<file path="src/rtl/xor_parity_pkg.sv">
// Shared definitions for the XOR-parity serial receiver: FSM state
// encoding and the sizing rule for the data-bit counter.
package xor_parity_pkg;

   // Receiver FSM states, 2-bit encoding.
   typedef enum logic [1:0] {
      ST_IDLE   = 2'd0,
      ST_DATA   = 2'd1,
      ST_PARITY = 2'd2,
      ST_STOP   = 2'd3
   } rx_state_t;

   // Counter width needed to count 0..data_w inclusive.
   function automatic int cnt_w(input int data_w);
      return $clog2(data_w + 1);
   endfunction

endpackage

</file>
<file path="src/rtl/xor_parity_acc.sv">
// Running XOR of the received data bits. Cleared when a start bit is
// accepted, folds in one bit per enabled cycle, holds otherwise.
module xor_parity_acc (
   input  logic clk,
   input  logic rstn,
   input  logic clr,
   input  logic en,
   input  logic in_bit,
   output logic acc
);

   // Clear has priority over accumulate; reset has priority over both.
   always_ff @(posedge clk) begin
      if (!rstn)
         acc <= 1'b0;
      else if (clr)
         acc <= 1'b0;
      else if (en)
         acc <= acc ^ in_bit;
   end

endmodule

</file>
<file path="src/rtl/xor_parity_rx.sv">
// Serial frame receiver: start(0), DATA_W data bits LSB first, one parity
// bit, one stop(1). Samples sin only on bit_en strobes. Good frames update
// data and pulse valid with the parity check result; a bad stop bit pulses
// frame_err and leaves data alone.
module xor_parity_rx
   import xor_parity_pkg::*;
#(
   parameter int DATA_W     = 8,
   parameter int PARITY_ODD = 0
) (
   input  logic              clk,
   input  logic              rstn,
   input  logic              bit_en,
   input  logic              sin,
   output logic [DATA_W-1:0] data,
   output logic              valid,
   output logic              parity_err,
   output logic              frame_err,
   output logic              busy
);

   localparam int   CNT_W = cnt_w(DATA_W);
   localparam logic ODD   = (PARITY_ODD != 0);

   rx_state_t         state;
   logic [CNT_W-1:0]  cnt;
   logic [DATA_W-1:0] shreg;
   logic              err;
   logic              acc;
   logic              acc_clr;
   logic              acc_en;

   // A start bit seen in IDLE restarts the parity sum; data samples fold in.
   assign acc_clr = bit_en && (state == ST_IDLE) && !sin;
   assign acc_en  = bit_en && (state == ST_DATA);

   xor_parity_acc u_acc (
      .clk    (clk),
      .rstn   (rstn),
      .clr    (acc_clr),
      .en     (acc_en),
      .in_bit (sin),
      .acc    (acc)
   );

   // Frame FSM with registered outputs; only bit_en cycles advance it.
   always_ff @(posedge clk) begin
      if (!rstn) begin
         state      <= ST_IDLE;
         cnt        <= '0;
         shreg      <= '0;
         err        <= 1'b0;
         data       <= '0;
         valid      <= 1'b0;
         parity_err <= 1'b0;
         frame_err  <= 1'b0;
         busy       <= 1'b0;
      end else begin
         // Completion flags are single-cycle pulses.
         valid     <= 1'b0;
         frame_err <= 1'b0;
         if (bit_en) begin
            case (state)
               ST_IDLE: begin
                  if (!sin) begin
                     state <= ST_DATA;
                     cnt   <= '0;
                     busy  <= 1'b1;
                  end
               end
               ST_DATA: begin
                  // Place each sample at its bit position, LSB first.
                  for (int i = 0; i < DATA_W; i++) begin
                     if (cnt == CNT_W'(i))
                        shreg[i] <= sin;
                  end
                  cnt <= cnt + CNT_W'(1);
                  if (cnt == CNT_W'(DATA_W - 1))
                     state <= ST_PARITY;
               end
               ST_PARITY: begin
                  // Held until the stop bit decides whether it is reported.
                  err   <= acc ^ sin ^ ODD;
                  state <= ST_STOP;
               end
               ST_STOP: begin
                  if (sin) begin
                     data       <= shreg;
                     valid      <= 1'b1;
                     parity_err <= err;
                  end else begin
                     frame_err  <= 1'b1;
                  end
                  // No hunting for a line edge: next strobe is a start candidate.
                  state <= ST_IDLE;
                  busy  <= 1'b0;
               end
               default: begin
                  state <= ST_IDLE;
                  busy  <= 1'b0;
               end
            endcase
         end
      end
   end

endmodule

</file>
<file path="config.mk">
export PLATFORM = ihp-sg13g2
export DESIGN_NAME = xor_parity_rx
export DESIGN_NICKNAME = d
export VERILOG_FILES = /design/src/rtl/xor_parity_pkg.sv /design/src/rtl/xor_parity_acc.sv /design/src/rtl/xor_parity_rx.sv
export SDC_FILE = /design/constraint.sdc
export NUM_CORES = 1
export LEC_CHECK = 0
export ABC_AREA = 1
export BUFFER_PORTS_ARGS = -buffer_cell sg13g2_buf_2
export CELL_PAD_IN_SITES_DETAIL_PLACEMENT = 1
export CELL_PAD_IN_SITES_GLOBAL_PLACEMENT = 2
export CORE_ASPECT_RATIO = 0.6
export CORE_MARGIN = 30
export CORE_UTILIZATION = 37
export DETAILED_ROUTE_END_ITERATION = 7
export PLACE_DENSITY_LB_ADDON = 0.15
export SLEW_MARGIN = 20
export SYNTH_ARGS = -nofsm -noshare
export SYNTH_HDL_FRONTEND = slang
export SYNTH_HIERARCHICAL = 1
export SYNTH_SLANG_ARGS = --single-unit
</file>
<file path="constraint.sdc">
create_clock -name clk -period 1.1 [get_ports clk]
set_input_delay 0.055 -clock clk [delete_from_list [all_inputs] [get_ports clk]]
set_output_delay 0.055 -clock clk [all_outputs]
set_load 0.01 [all_outputs]
</file>
==> results.toml <==
[sta]
hold_slack_ps = 50.9
setup_viol = 0
grt_setup_unrepaired = "false"
skew_ps = 6.03
tightest_slew_ps = 221
min_period_ps = 979
max_slew_margin = 0.912
fmax_mhz = 1020
drv_fanout = 0
maxSlewViolCount = 0
min_period_over_period = 0.890
hold_viol = 0
setup_tns_ps = 0

[critical_path]
max_stage_delay_ps = 230
crit_chain = "inv_1 > nor2_2 > nand2_2 > nor2_2 > nand3_1 > nand2_1 > nor2_1"
crit_fanout = 8
endpoint_kind = "flop"
cpMaxStageDelayCell = "dfrbpq_2"
cp_common_cell = "nor2_2"
crit_buf_inv = 1
cp.required_ps = 1180
critPathTopFamily = "simple AND/OR/NAND/NOR gates"
setup.worst_path.class = "flop to flop"
start_kind = "flop"
cp_data_arrival_time_ps = 1060

[synthesis]
yosysWarnings = 4
syn-instance-count = 161
ys_types = 21
synth.most_common_cell = "dfrbpq_1"
synth_top_area_frac = 0.554
avgSynthCellArea_um2 = 15.4
ys_top_cells_by_count = "28 x dfrbpq_1, 23 x a21oi_1, 22 x nor2_1"
synth_top_area_cell = "dfrbpq_1"
synthFlopType = "dfrbpq_1"
netlist_top_cells_area = "dfrbpq_1 55%, a21oi_1 8.4%, nor2_1 6.5%"
synth_area_um2 = 2470
ys_seq_area_frac = 0.554
ys_ff_latch = 28

[route]
wl_per_cell_um = 22.2
firstDrtPassIters = 3
routed_via_density = 5.26
first_iter_violations = 37
drt_wl_total_um = 4720
ant_nets = 0
drc = 0
via_count = 1121

[grt]
grtUsageTotal = 0.0326
grt_pass1_vias = 1225
grt_overflow_total = 0
antenna_found_initial = 0
grt_pass1_wl_um = 7540
grt_max_degree = 9

[finish]
syn2layout_area_growth_pct = 18.3
final_nets = 219
nFillCells = 466
multi_input_area_um2 = 925
n_antenna_cell = 0
drive_above_1_share = 0.169
ff_latch_area_um2 = 1380

[placement]
dp_hpwl_um = 3720
place.gp.congestion = 0.486
portBuffers = 15

[clocking]
clk_pin_slew_worst_paths_ps = 50
clock-sinks = 28
insertion_delay_ps = 200
numCtsBuffers = 5
htree_levels = 2
cts_root_buf = "buf_4"
clockBufferDepth = 2
cts_tree = "built"

[worst_hold_path]
min_path_type = "primary input to flop"

[die]
core_um2 = 6360
die_w_um = 166
start_util = 0.389
die_h_um = 123
io_pins = 16
die_area_um2 = 20400
rows = 16
taps = 0

[power_and_ir_drop]
vdd_drop_max_mv = 4.22
p_sw_uw = 324
p_int_uw = 1620
switching_share = 0.166
p_leak_uw = 0.202
power_density_nw_per_um2 = 666
total_power_uw = 1950
power.sequential.fraction = 0.732
pwr-share-clk = 0.194
comb_power_share = 0.073

[flow_run]
cap_violations = 0

[run_status]
status = "finished, final reports clean"
[per-stage QoR]
step	util	instance area, um^2	instances	worst slack [ps]
floorplan	-	2660	187	219
global placement	0.442	2810	205	104
detailed placement	0.442	2810	205	82.2
CTS	0.453	2880	210	50.6
global route	0.460	2930	213	25.9
finish	0.460	2930	213	121
[worst min-delay path, stage by stage]
cell	delay, ps
buf_2	80
nand2_1	40
nor2_1	30
[power groups by stage]
stage	sequential, uW	clock, uW	combinational, uW
2_1_floorplan	1440	0	92.6
3_3_place_gp	1440	0	131
3_5_place_dp	1450	0	134
4_1_cts	1420	395	135
5_1_grt	1430	425	163
6_report	1430	379	143
[cells in the final DEF (no fill, tap or decap)]
cell type / instances
nor3_1: 3
nand2_1: 17
nor2b_2: 3
nor2_1: 22
nand2_2: 3
xnor2_1: 1
dfrbpq_2: 2
tiehi: 28
a21oi_1: 23
buf_2: 17
dfrbpq_1: 26
inv_1: 19
nor4_1: 1
o21ai_1: 12
buf_8: 1
inv_4: 1
and2_1: 1
inv_2: 1
nand2b_1: 4
nor2_2: 2
buf_1: 7
buf_4: 5
nor3_2: 1
nand3_1: 13
[metal layers]
layer   share of wire  wire length (um)  global-route usage
Metal2           0.52              2450              0.0740
Metal5              0                 0                   0
Metal3           0.48              2240              0.0577
Metal4         0.0057                27                   0
[registers in the layout, indices dropped and copies added (netlist names)]
| name | cells |
|---|---|
| busy | 1 |
| err | 1 |
| shreg | 8 |
| cnt | 4 |
| frame_err | 1 |
| valid | 1 |
| state | 2 |
| parity_err | 1 |
| data | 8 |
| u_acc/acc | 1 |
[logic make-up (layout without fill, tap and decap cells)]
kind of cell / Yosys count / after routing / share of synthesized area
other cells: 2 / 28 / 0.00587
buf+inv: 25 / 51 / 0.0674
simple gates: 70 / 70 / 0.238
flops: 28 / 28 / 0.554
compound gates: 35 / 35 / 0.128
xor+xnor: 1 / 1 / 0.00587
[worst paths after layout]
path             from        to  slack (ps)  depth (start not counted)
max          state[0]  shreg[5]         120                          7
min              rstn  state[1]          50                          3
max reg2reg  state[0]  shreg[5]         120                          7
min reg2reg  shreg[7]  shreg[7]         290                          2
[area by class of cell]
class,instances,area share
inverters,21,0.0415
clock buffers,5,0.0248
tie cells,28,0.0694
repair buffers,25,0.0781
multi-input cells,106,0.316
flip-flops and latches,28,0.470
[what timing repair did]
action | CTS | global route
gates resized for setup | 0 | 3
hold buffers | 0 | 0
endpoints found under the setup margin | 0 | 17
hold endpoints to repair | 0 | 0
setup buffers | 0 | 3
No activity file was read; power rests on OpenSTA's default activity.
